**src/rtl/in_port_capture.sv**
```systemverilog
// Input port: synchronizes and debounces 8 switches plus a load button, then captures the byte.
// Optional sticky overrun flag is built only when IN_PORT_OVERRUN_EN is defined.
module in_port_capture #(
  parameter int unsigned DEBOUNCE_CYCLES = 16
) (
  input  logic        clk,
  input  logic        clr,
  input  logic [7:0]  switches,
  input  logic        strobe,
  input  logic        InPortRead,
  output logic [31:0] data_out,
  output logic        data_ready,
  output logic        overrun
);

  localparam int unsigned CntW = $clog2(DEBOUNCE_CYCLES);
  localparam logic [CntW-1:0] CntMax = CntW'(DEBOUNCE_CYCLES - 1);

  logic [7:0]      sw_meta_q, sw_s_q;
  logic            stb_meta_q, stb_s_q;
  logic            deb_level_q, deb_level_d;
  logic [CntW-1:0] cnt_q, cnt_d;
  logic [7:0]      data_q, data_d;
  logic            ready_q, ready_d;
  logic            cap;

  always_ff @(posedge clk) begin
    if (clr) begin
      sw_meta_q   <= '0;
      sw_s_q      <= '0;
      stb_meta_q  <= 1'b0;
      stb_s_q     <= 1'b0;
      deb_level_q <= 1'b0;
      cnt_q       <= '0;
      data_q      <= '0;
      ready_q     <= 1'b0;
    end else begin
      sw_meta_q   <= switches;
      sw_s_q      <= sw_meta_q;
      stb_meta_q  <= strobe;
      stb_s_q     <= stb_meta_q;
      deb_level_q <= deb_level_d;
      cnt_q       <= cnt_d;
      data_q      <= data_d;
      ready_q     <= ready_d;
    end
  end

  // Level flips only after DEBOUNCE_CYCLES consecutive mismatching samples; a rising flip is a capture.
  always_comb begin
    deb_level_d = deb_level_q;
    cnt_d       = cnt_q;
    cap         = 1'b0;
    if (stb_s_q == deb_level_q) begin
      cnt_d = '0;
    end else if (cnt_q == CntMax) begin
      deb_level_d = stb_s_q;
      cnt_d       = '0;
      cap         = stb_s_q;
    end else begin
      cnt_d = cnt_q + 1'b1;
    end
  end

  always_comb begin
    data_d  = data_q;
    ready_d = ready_q;
    if (cap) begin
      data_d  = sw_s_q;
      ready_d = 1'b1;
    end else if (InPortRead) begin
      ready_d = 1'b0;
    end
  end

`ifdef IN_PORT_OVERRUN_EN
  logic ovr_q, ovr_d;

  // A read coinciding with a capture consumed the old value, so no overrun.
  always_comb begin
    ovr_d = ovr_q;
    if (cap) begin
      if (InPortRead) begin
        ovr_d = 1'b0;
      end else if (ready_q) begin
        ovr_d = 1'b1;
      end
    end else if (InPortRead) begin
      ovr_d = 1'b0;
    end
  end

  always_ff @(posedge clk) begin
    if (clr) begin
      ovr_q <= 1'b0;
    end else begin
      ovr_q <= ovr_d;
    end
  end

  assign overrun = ovr_q;
`else
  assign overrun = 1'b0;
`endif

  assign data_out   = {24'h0, data_q};
  assign data_ready = ready_q;

endmodule

```
**config.mk**
```make
export PLATFORM = asap7
export DESIGN_NAME = in_port_capture
export DESIGN_NICKNAME = d
export VERILOG_FILES = /design/src/rtl/in_port_capture.sv
export SDC_FILE = /design/constraint.sdc
export NUM_CORES = 1
export LEC_CHECK = 0
export ABC_AREA = 1
export BUFFER_PORTS_ARGS = -buffer_cell BUFx2_ASAP7_75t_R
export CAP_MARGIN = 0
export CORE_UTILIZATION = 55
export CORNER = WC
export CTS_CLUSTER_DIAMETER = 5
export DETAILED_ROUTE_END_ITERATION = 8
export GPL_TIMING_DRIVEN = 0
export PLACE_DENSITY_LB_ADDON = 0.05
export SETUP_SLACK_MARGIN = 50.0
export SYNTH_ARGS = -nofsm -noshare
export SYNTH_HDL_FRONTEND = slang
export SYNTH_SLANG_ARGS = --single-unit
```
**constraint.sdc**
```tcl
# times in ps, capacitances in fF
create_clock -name clk -period 930 [get_ports clk]
set_input_delay 139.5 -clock clk [delete_from_list [all_inputs] [get_ports clk]]
set_output_delay 139.5 -clock clk [all_outputs]
set_load 0.5 [all_outputs]
```
Word-level counts from Yosys, hierarchy flattened
Index checks and enable logic that the tools add are counted.
Cells by class
  add/subtract/negate cells: 1
  equality and inequality tests: 2
  mux-type cells: 4
  bitwise logic cells: 1
  reduce and logical (&&, ||, !) cells: 3
Operators with widths (number)
  $add A4 B1 Y4 const B: 1
  $eq A4 B4 Y1 const B: 1
  $mux W1: 4
  $reduce_or A3 Y1: 1
  $reduce_and A2 Y1: 1
  $reduce_bool A2 Y1: 1
  $eq A1 B1 Y1: 1
  $not A1 Y1: 1
Storage, ports and cells
  register bits after elaboration: 32
  input bits: 12
  output and inout port bits: 34
  logic and storage cells: 19

Longest topological paths before layout
Gate-level depths: netlist of the first run.
  depth in word-level cells: 4
  depth in mapped cells: 6
  depth with buffers taken out: 6

Least setup slack after synthesis of the first run
Ideal clock, no wire load.
  kind: flip-flop to flip-flop
  start point: register deb_level_q
  end point: register cnt_q[0]
  setup time: 29.3 ps
  arrival: 274.3 ps
  required time: 900.7 ps
  path slack: 626.4 ps
  stages on the path, launching flop included: 6
  buffers on the path: 0
  clock period less this slack: 303.6 ps
  path through: DFFHQNx1 > INVx3 > NOR2x2 > INVx8 > AOI21x1 > AND3x2
Between the ends
  word-level cells in the longest chain between the ends: 2
Ends and longest elaborated chain
  from (decl): line 21  | logic deb_level_q, deb_level_d;
  from (signal assigned): line 42  | deb_level_q <= deb_level_d;
  $eq A1 B1 Y1: line 54  | if (stb_s_q == deb_level_q) begin
  $reduce_or A3 Y1 (no source line)
  to (signal assigned): line 43  | cnt_q <= cnt_d;
  to (decl): line 22  | logic [CntW-1:0] cnt_q, cnt_d;
Every way passes these cells.
A chain may end at the register's enable or synchronous reset.

Final worst setup path of the first run
  start point: register ready_q, in the netlist data_ready
  end point: output data_ready
RTL lines
  from (decl): line 24  | logic ready_q, ready_d;
  from (signal assigned): line 45  | ready_q <= ready_d;
  to (decl): line 12  | output logic data_ready,
No word-level cell between the ends.

==> flow_summary.yaml, run 1 <==
cells_and_area:
  drive_gt1_share_pct: 38.4
  diodes: 0
  ff_latch_area_um2: 9.33
  area_growth_pct: 24.6
  utilization_pct: 73.0
  multi_input_area_um2: 6.95
  nets: 209
  final.fill_count: 182
setup_path:
  worstSetupPathType: "flip-flop to output port"
  critPathSlowestCell: "DFFHQNx1"
  worstPathArrival_ps: 219
  max_stage_delay_ps: 95
  cp-start-kind: "flip-flop"
  cp-end-kind: "output port"
  cp.required_ps: 791
  crit_family: "flip-flops"
  crit_buf_inv: 2
  path_cells: "INVx1 -> BUFx2"
  crit_fanout: 2
die:
  die_y_um: 7.96
  die_area_um2: 63.4
  placement_rows: 21
  io-pin-count: 46
  initial_core_util_pct: 58.6
  core_um2: 33.4
  die_x_um: 7.96
detailed_routing:
  drt_iter0_drc: 5
  m4_length_um: 31
  first_pass_iters: 2
  highest_layer: "M5"
  routedWlPerCell_um: 0.996
  avgViaCountPerCell: 4.43
  ant_nets: 0
  wl_m3_um: 108
  routed_wl_um: 239
  vias: 1064
  drc: 0
  wl_m2_um: 77
sta:
  hold_viol: 0
  post-route-period-util_pct: 38.6
  relSlewSlack_pct: 64.9
  setup-violations-final: 0
  finalSetupTns_ps: 0
  finalClockSkew_ps: 7.58
  fmax_mhz: 2790
  period_minus_slack_ps: 359
  drv_slew: 0
  rsz0062_at_grt: "false"
  tightest_slew_ps: 112
synthesis:
  syn-instance-count: 146
  avgSynthCellArea_um2: 0.134
  yosysUniqueCellTypes: 21
  synthTopCellsByArea: "DFFHQNx1, BUFx2, NAND3x1"
  synth-seq-cells: 32
  synth_top_cell_by_area: "DFFHQNx1"
  synth_area_um2: 19.6
  ys_warn_count: 1
  synth_seq_area_share_pct: 47.7
  yosysTopAreaCellShare_pct: 47.7
clocking:
  clk_latency_ps: 76
  cts_buffers: 5
  h-tree-depth: 2
  postCtsSetupBuffers: 0
  cts_tree: "built"
  cts_sinks: 32
  cts_hold_buf: 0
  ctsResizeCount: 0
  clk_pin_slew_ps: 49
  root_buffer: "BUFx2"
  clockBufferDepth: 2
power:
  p_leak_nw: 309
  power_density_mw_per_mm2: 2680
  ir_drop_uv: 2740
global_routing:
  grt.total_usage_pct: 5.47
  grt_pass1_vias: 1068
  grt_overflow: 0
  grt_start_max_net_pins: 12
  grt_pass1_wl_um: 415
run:
  drv_cap: 0
worst_hold_path:
  worstHoldPathType: "flip-flop to flip-flop"
status:
  status: "finished, final reports clean"
place:
  gp_congestion: 0.504
  dp_hpwl_um: 205
  portBuffers: 20
## Yosys cell counts
cell and instances:
AND2x2 11, AND3x1 1, AND3x2 2, AOI211x1 1, AOI21x1 9, BUFx2 26, BUFx3 2, BUFx5 1
DFFHQNx1 32, INVx1 19, INVx3 1, INVx8 1, NAND2x1 4, NAND3x1 8, NOR2x1 14, NOR2x2 1
OA21x2 1, OAI21x1 9, TIELOx1 1, XNOR2x2 1, XOR2x2 1
## metrics by stage
stage          hold slack (ps)  cell area (um2)  std cells  total power (W)  setup slack [ps]
2_1_floorplan             71.0             20.6        170        0.0000382               626
3_3_place_gp              71.4             23.3        232        0.0000390               596
3_5_place_dp              71.6             23.3        232        0.0000390               593
4_1_cts                   62.3             24.4        240        0.0000655               568
5_1_grt                   64.0             24.4        240        0.0000671               558
6_report                  62.4             24.4        240        0.0000652               571
## cell type report
cell class	count	share of cell area (%)
buffer	29	8.97
clock buffer	7	4.13
clock inverter	1	0.299
inverter	21	4.31
multi-input combinational	63	28.5
sequential	32	38.3
tap	42	5.02
tie	25	4.49
timing repair buffer	20	5.98
## where the power goes
| part | internal (W) | switching (W) |
|---|---|---|
| clock network | 0.0000166 | 0.0000108 |
| logic | 0.00000242 | 0.00000222 |
| registers | 0.0000325 | 0.000000372 |
| total | 0.0000515 | 0.0000134 |
## path summary, 6_finish.rpt
check / depth (start not counted) / to / start / slack (ps)
max: 2 / data_ready / data_ready / 571
min: 1 / sw_s_q[5] / sw_meta_q[5] / 62
min reg2reg: 1 / sw_s_q[5] / sw_meta_q[5] / 62
max reg2reg: 5 / cnt_q[0] / deb_level_q / 601
## placed cells by master (no fill, tap or decap), drive strengths merged
| cell | n |
|---|---|
| NAND3 | 8 |
| NOR2 | 15 |
| AOI21 | 9 |
| XOR2 | 1 |
| OA21 | 1 |
| OAI21 | 9 |
| TIELO | 25 |
| AOI211 | 1 |
| INV | 22 |
| AND2 | 11 |
| AND3 | 3 |
| BUF | 56 |
| DFFHQN | 32 |
| XNOR2 | 1 |
| NAND2 | 4 |
## logic make-up after synthesis
| logic type | synth area share, % |
|---|---|
| buffers and inverters | 16.5 |
| AO/OA/AOI/OAI | 12.1 |
| other | 0.224 |
| XOR/XNOR | 1.64 |
| AND/OR/NAND/NOR | 21.8 |
| flip-flops | 47.7 |
## registers in the layout, indices dropped and copies added (netlist names)
name and count:
stb_meta_q 1, stb_s_q 1, data_q 8, sw_s_q 8
sw_meta_q 8, cnt_q 4, data_ready 1, deb_level_q 1
## worst reg2reg max path, delay by kind of cell, from the launching register on
kind                   cells  stage delay [ps]
buffers and inverters      2               60
flip-flops                 1              101
AO/OA/AOI/OAI              1               39
AND/OR/NAND/NOR            2              108
## layer usage
layer	vias up	GRT usage, %
M1	495	-
M2	486	8.99
M3	54	10.2
M4	29	4.71
M5	0	3.40
M6	0	0
M7	-	0
(Power assumes the default switching activity.)
==> run 2: changes to the inputs <==
- CORE_UTILIZATION: 55 -> 46
- clock period: 930 -> 318 ps (I/O delays scaled with it)
==> run 2 against run 1 <==
Non-clock buffer count rose by 21; combinational power rose to 3.3 times the previous value; utilization fell by 8.4 points; flip-flop and latch count unchanged; clock-buffer cell count did not move; via count up 6.2%; final area grew 6.7%; largest power group unchanged.
==> flow_summary.yaml, run 2 (synthesis gave the netlist of run 1 again) <==
die:
  core_um2: 40.2
  placement_rows: 23
  die_x_um: 8.52
  initial_core_util_pct: 48.6
  io-pin-count: 46
  die_area_um2: 72.6
  die_y_um: 8.52
clocking:
  cts_tree: "built"
  clk_latency_ps: 73
  clk_pin_slew_ps: 42
  h-tree-depth: 2
  clockBufferDepth: 2
  cts_buffers: 5
  root_buffer: "BUFx2"
  cts_sinks: 32
sta:
  finalClockSkew_ps: 6.28
  period_minus_slack_ps: 267
  finalSetupTns_ps: 0
  setup-violations-final: 0
  drv_slew: 0
  whs_ps: 13.6
  tightest_slew_ps: 90.7
  setup_ws_ps: 50.8
  hold_viol: 0
  fmax_mhz: 3740
  relSlewSlack_pct: 71.7
  post-route-period-util_pct: 84.0
  rsz0062_at_grt: "true"
cells_and_area:
  reg_top3: "data_q x8, sw_meta_q x8, sw_s_q x8"
  mostFrequentLayoutCells: "BUFx2, DFFHQNx1, TIELOx1, NOR2x1, INVx1"
  final.fill_count: 229
  drive_gt1_share_pct: 47.2
  utilization_pct: 64.6
  area_growth_pct: 32.9
  final_cells: 264
  final_common_cell: "BUFx2"
  diodes: 0
  nets: 230
global_routing:
  grt_pass1_wl_um: 432
  use_m2_pct: 9.00
  grt_start_max_net_pins: 11
  grt.busiest_layer: "M3"
  grt_overflow: 0
  grt.total_usage_pct: 5.02
  m4_usage_pct: 4.08
  grt_util_m3_pct: 9.06
  grt_pass1_vias: 1020
setup_path:
  cp-end-kind: "flip-flop"
  crit_fanout: 10
  cp.required_ps: 375
  cp-start-kind: "flip-flop"
  worstSetupPathType: "flip-flop to flip-flop"
  worstPathArrival_ps: 325
detailed_routing:
  routedWlPerCell_um: 0.970
  drt_iter0_drc: 7
  routed_wl_um: 256
  ant_nets: 0
  drc: 0
  avgViaCountPerCell: 4.28
  first_pass_iters: 2
  vias: 1130
place:
  dp_hpwl_um: 206
  pre_cts_ws_ps: 3.65
  portBuffers: 20
  place_inst: 236
  gp_congestion: 0.503
power:
  p_leak_nw: 349
  power_density_mw_per_mm2: 6360
  ir_drop_uv: 2310
worst_hold_path:
  worstHoldPathType: "primary input to flip-flop"
run:
  drv_cap: 0
status:
  status: "finished, final reports clean"
-- run 2: changes by cell type in the layout (fill, tap and decap cells not counted) --
cell,change
BUFx3,+4
BUFx4f,+1
INVx1,-7
INVx2,+7
BUFx6f,+3
INVx3,-1
BUFx2,+14
BUFx24,-1
-- run 2: layout make-up --
type	instances	area [um2]	area share [%]
buffer	29	2.30	8.86
timing repair buffer	41	3.19	12.3
clock buffer	7	0.642	2.47
inverter	21	1.15	4.43
multi-input combinational	63	6.95	26.7
sequential	32	9.33	35.9
tap	46	1.34	5.16
tie	25	1.09	4.20
-- run 2: repair_timing --
item,in CTS,in global routing
hold endpoints to repair,9,0
resized for setup,4,12
pin swaps,3,2
hold buffers,9,0
setup buffers,10,2
setup endpoints to repair,13,20
-- run 2: routing by layer --
layer | share of wire [%] | up-vias | routed length (um)
M2 | 34 | 511 | 87
M3 | 46 | 54 | 117
M5 | 6.6 | 0 | 17
M1 | - | 536 | -
M4 | 13 | 29 | 34
M7 | 0 | - | 0
M6 | 0 | 0 | 0
-- run 2: per-stage QoR --
| step | area (um2) | power, W |
|---|---|---|
| after CTS | 25.7 | 0.000166 |
| after detailed placement | 23.5 | 0.000114 |
| final | 26.0 | 0.000166 |
| after global routing | 26.0 | 0.000172 |
| after global placement | 23.5 | 0.000113 |
| after floorplan | 20.7 | 0.000111 |
-- run 2: final timing paths --
| path | from | cells after the start | to | slack (ps) |
|---|---|---|---|---|
| hold / removal | InPortRead | 3 | data_ready | 14 |
| hold reg to reg | sw_meta_q[1] | 1 | sw_s_q[1] | 63 |
| setup / recovery | cnt_q[0] | 4 | cnt_q[0] | 51 |
| setup reg to reg | cnt_q[0] | 4 | cnt_q[0] | 51 |
-- run 2: power by group --
group | switching [W] | internal [W] | leakage (nW)
logic | 0.00000695 | 0.00000879 | 254
clock network | 0.0000282 | 0.0000252 | 9.90
registers | 0.000000998 | 0.0000951 | 85.4
total | 0.0000361 | 0.000129 | 349
-- run 2: critical path, stage by stage, from the launching register on --
cell	delay, ps
DFFHQNx1	91
NOR2x1	38
NAND2x1	35
BUFx6f	43
AND3x2	44
==> run 3: changes to the inputs <==
- CORE_UTILIZATION: 46 -> 51
- clock period: 318 -> 260 ps (I/O delays scaled with it)
==> run 3 against run 2 <==
The run now ends with setup timing unresolved; setup slack worse by 59 ps; utilization up 8.3 points; critical path depth up 1; clock-buffer cell count unchanged; global-route usage up 0.18 points; via count up 3.5%; combinational power up 24%; clock skew up 0.48 ps; hold slack worse by 3.2 ps; critical endpoint is now cnt_q[2]; flip-flop and latch count unchanged; clock power up 22%.
==> flow_summary.yaml, run 3 (synthesis gave the netlist of run 1 again) <==
clocking:
  cts_buffers: 5
  cts_sinks: 32
  root_buffer: "BUFx2"
  h-tree-depth: 2
  clk_pin_slew_ps: 46
  cts_tree: "built"
  clockBufferDepth: 2
  clk_latency_ps: 74
setup_path:
  crit_family: "flip-flops"
  crit_buf_inv: 2
  critPathSlowestCell: "DFFHQNx1"
  cp.required_ps: 313
  worstPathArrival_ps: 321
  cp-end-kind: "flip-flop"
  path_cells: "INVx3 -> NOR2x2 -> INVx8 -> AOI21x1 -> AND3x2"
  crit_fanout: 4
  worstSetupPathType: "flip-flop to flip-flop"
  r2r_start: "deb_level_q"
  cp-start-kind: "flip-flop"
  crit_path_start: "deb_level_q"
  max_stage_delay_ps: 97
  ff2ff_setup_slack_ps: -8
sta:
  setup_ws_ps: -8.36
  drv_slew: 0
  rsz0062_at_grt: "true"
  finalClockSkew_ps: 6.75
  post-route-period-util_pct: 103
  tightest_slew_ps: 92.6
  relSlewSlack_pct: 71.1
  fmax_mhz: 3730
  hold_viol: 0
  setup-violations-final: 12
  period_minus_slack_ps: 268
cells_and_area:
  final_common_cell: "BUFx2"
  diodes: 0
  nets: 240
  drive_gt1_share_pct: 46.7
  reg_top3: "data_q x8, sw_meta_q x8, sw_s_q x8"
  design_area_um2: 26.7
  utilization_pct: 73.0
  area_growth_pct: 36.4
  mostFrequentLayoutCells: "BUFx2, DFFHQNx1, TIELOx1, INVx1, NOR2x1"
die:
  core_um2: 36.6
  die_y_um: 8.19
  die_x_um: 8.19
  initial_core_util_pct: 53.5
  placement_rows: 22
  io-pin-count: 46
  die_area_um2: 67.1
status:
  status: "finished, violations left"
  violations: "setup timing"
detailed_routing:
  routed_wl_um: 255
  avgViaCountPerCell: 4.29
  ant_nets: 0
  wl_m2_um: 84
  wl_m3_um: 122
  m4_length_um: 34
  routedWlPerCell_um: 0.934
  drt_iter0_drc: 11
  drc: 0
  vias: 1170
  first_pass_iters: 2
power:
  power_density_mw_per_mm2: 7580
  p_leak_nw: 368
  finalPower_w: 0.000202
  ir_drop_uv: 2860
place:
  gp_congestion: 0.502
  place_area_um2: 23.4
  portBuffers: 20
  dp_hpwl_um: 200
global_routing:
  grt_pass1_wl_um: 436
  grt.total_usage_pct: 5.19
  grt_start_max_net_pins: 11
  grt_overflow: 0
  grt_pass1_vias: 1098
worst_hold_path:
  hp-start: "clr"
  worstHoldPathType: "primary input to flip-flop"
run:
  drv_cap: 0
## run 3: repair_timing
action | 4_1_cts | 5_1_grt
hold buffers | 10 | 0
gates resized for setup | 14 | 0
setup buffers | 17 | 4
endpoints found under the hold margin | 10 | 0
pin swaps | 5 | 4
setup endpoints to repair | 23 | 23
## run 3: worst register-to-register path, stage delays in order (launching register included)
cell and delay (ps):
DFFHQNx1 97, INVx3 22, NOR2x2 31, INVx8 17, AOI21x1 32, AND3x2 48
## run 3: final cells by class
cell class | count | area, um2
clock inverter | 1 | 0.0729
multi-input combinational | 63 | 6.95
inverter | 21 | 1.05
buffer | 29 | 2.30
clock buffer | 7 | 0.598
sequential | 32 | 9.33
tap | 44 | 1.28
timing repair buffer | 51 | 3.99
tie | 25 | 1.09
fill | 204 | 9.89
## run 3: path summary, 6_finish.rpt
check         endpoint  cells past startpoint
max           cnt_q[2]                      5
max reg2reg   cnt_q[2]                      5
min reg2reg  sw_s_q[6]                      1
min            stb_s_q                      3
## run 3: routing by layer
metal / vias up / GRT usage [%] / share of wire (%)
M5: 0 / 2.19 / 5.5
M4: 25 / 4.30 / 13
M2: 527 / 9.17 / 33
M1: 557 / - / -
M3: 61 / 10.1 / 48
M7: - / 0 / 0
M6: 0 / 0 / 0
## run 3: metrics by stage
step | setup WS, ps | hold slack (ps) | instances | TNS, ps
3_3_place_gp | -52.6 | 71.5 | 234 | -511
5_1_grt | -16.6 | 6.10 | 273 | -182
2_1_floorplan | -38.6 | 50.0 | 170 | -333
6_report | -8.36 | 10.4 | 273 | -68.0
4_1_cts | -10.3 | 9.36 | 269 | -96.7
3_5_place_dp | -57.5 | 71.5 | 234 | -589
## run 3: power by group
part	leakage, nW	internal [W]	switching [W]
clock	9.55	0.0000275	0.0000374
sequential	85.4	0.000116	0.00000122
combinational	274	0.0000109	0.00000861
total	368	0.000155	0.0000472
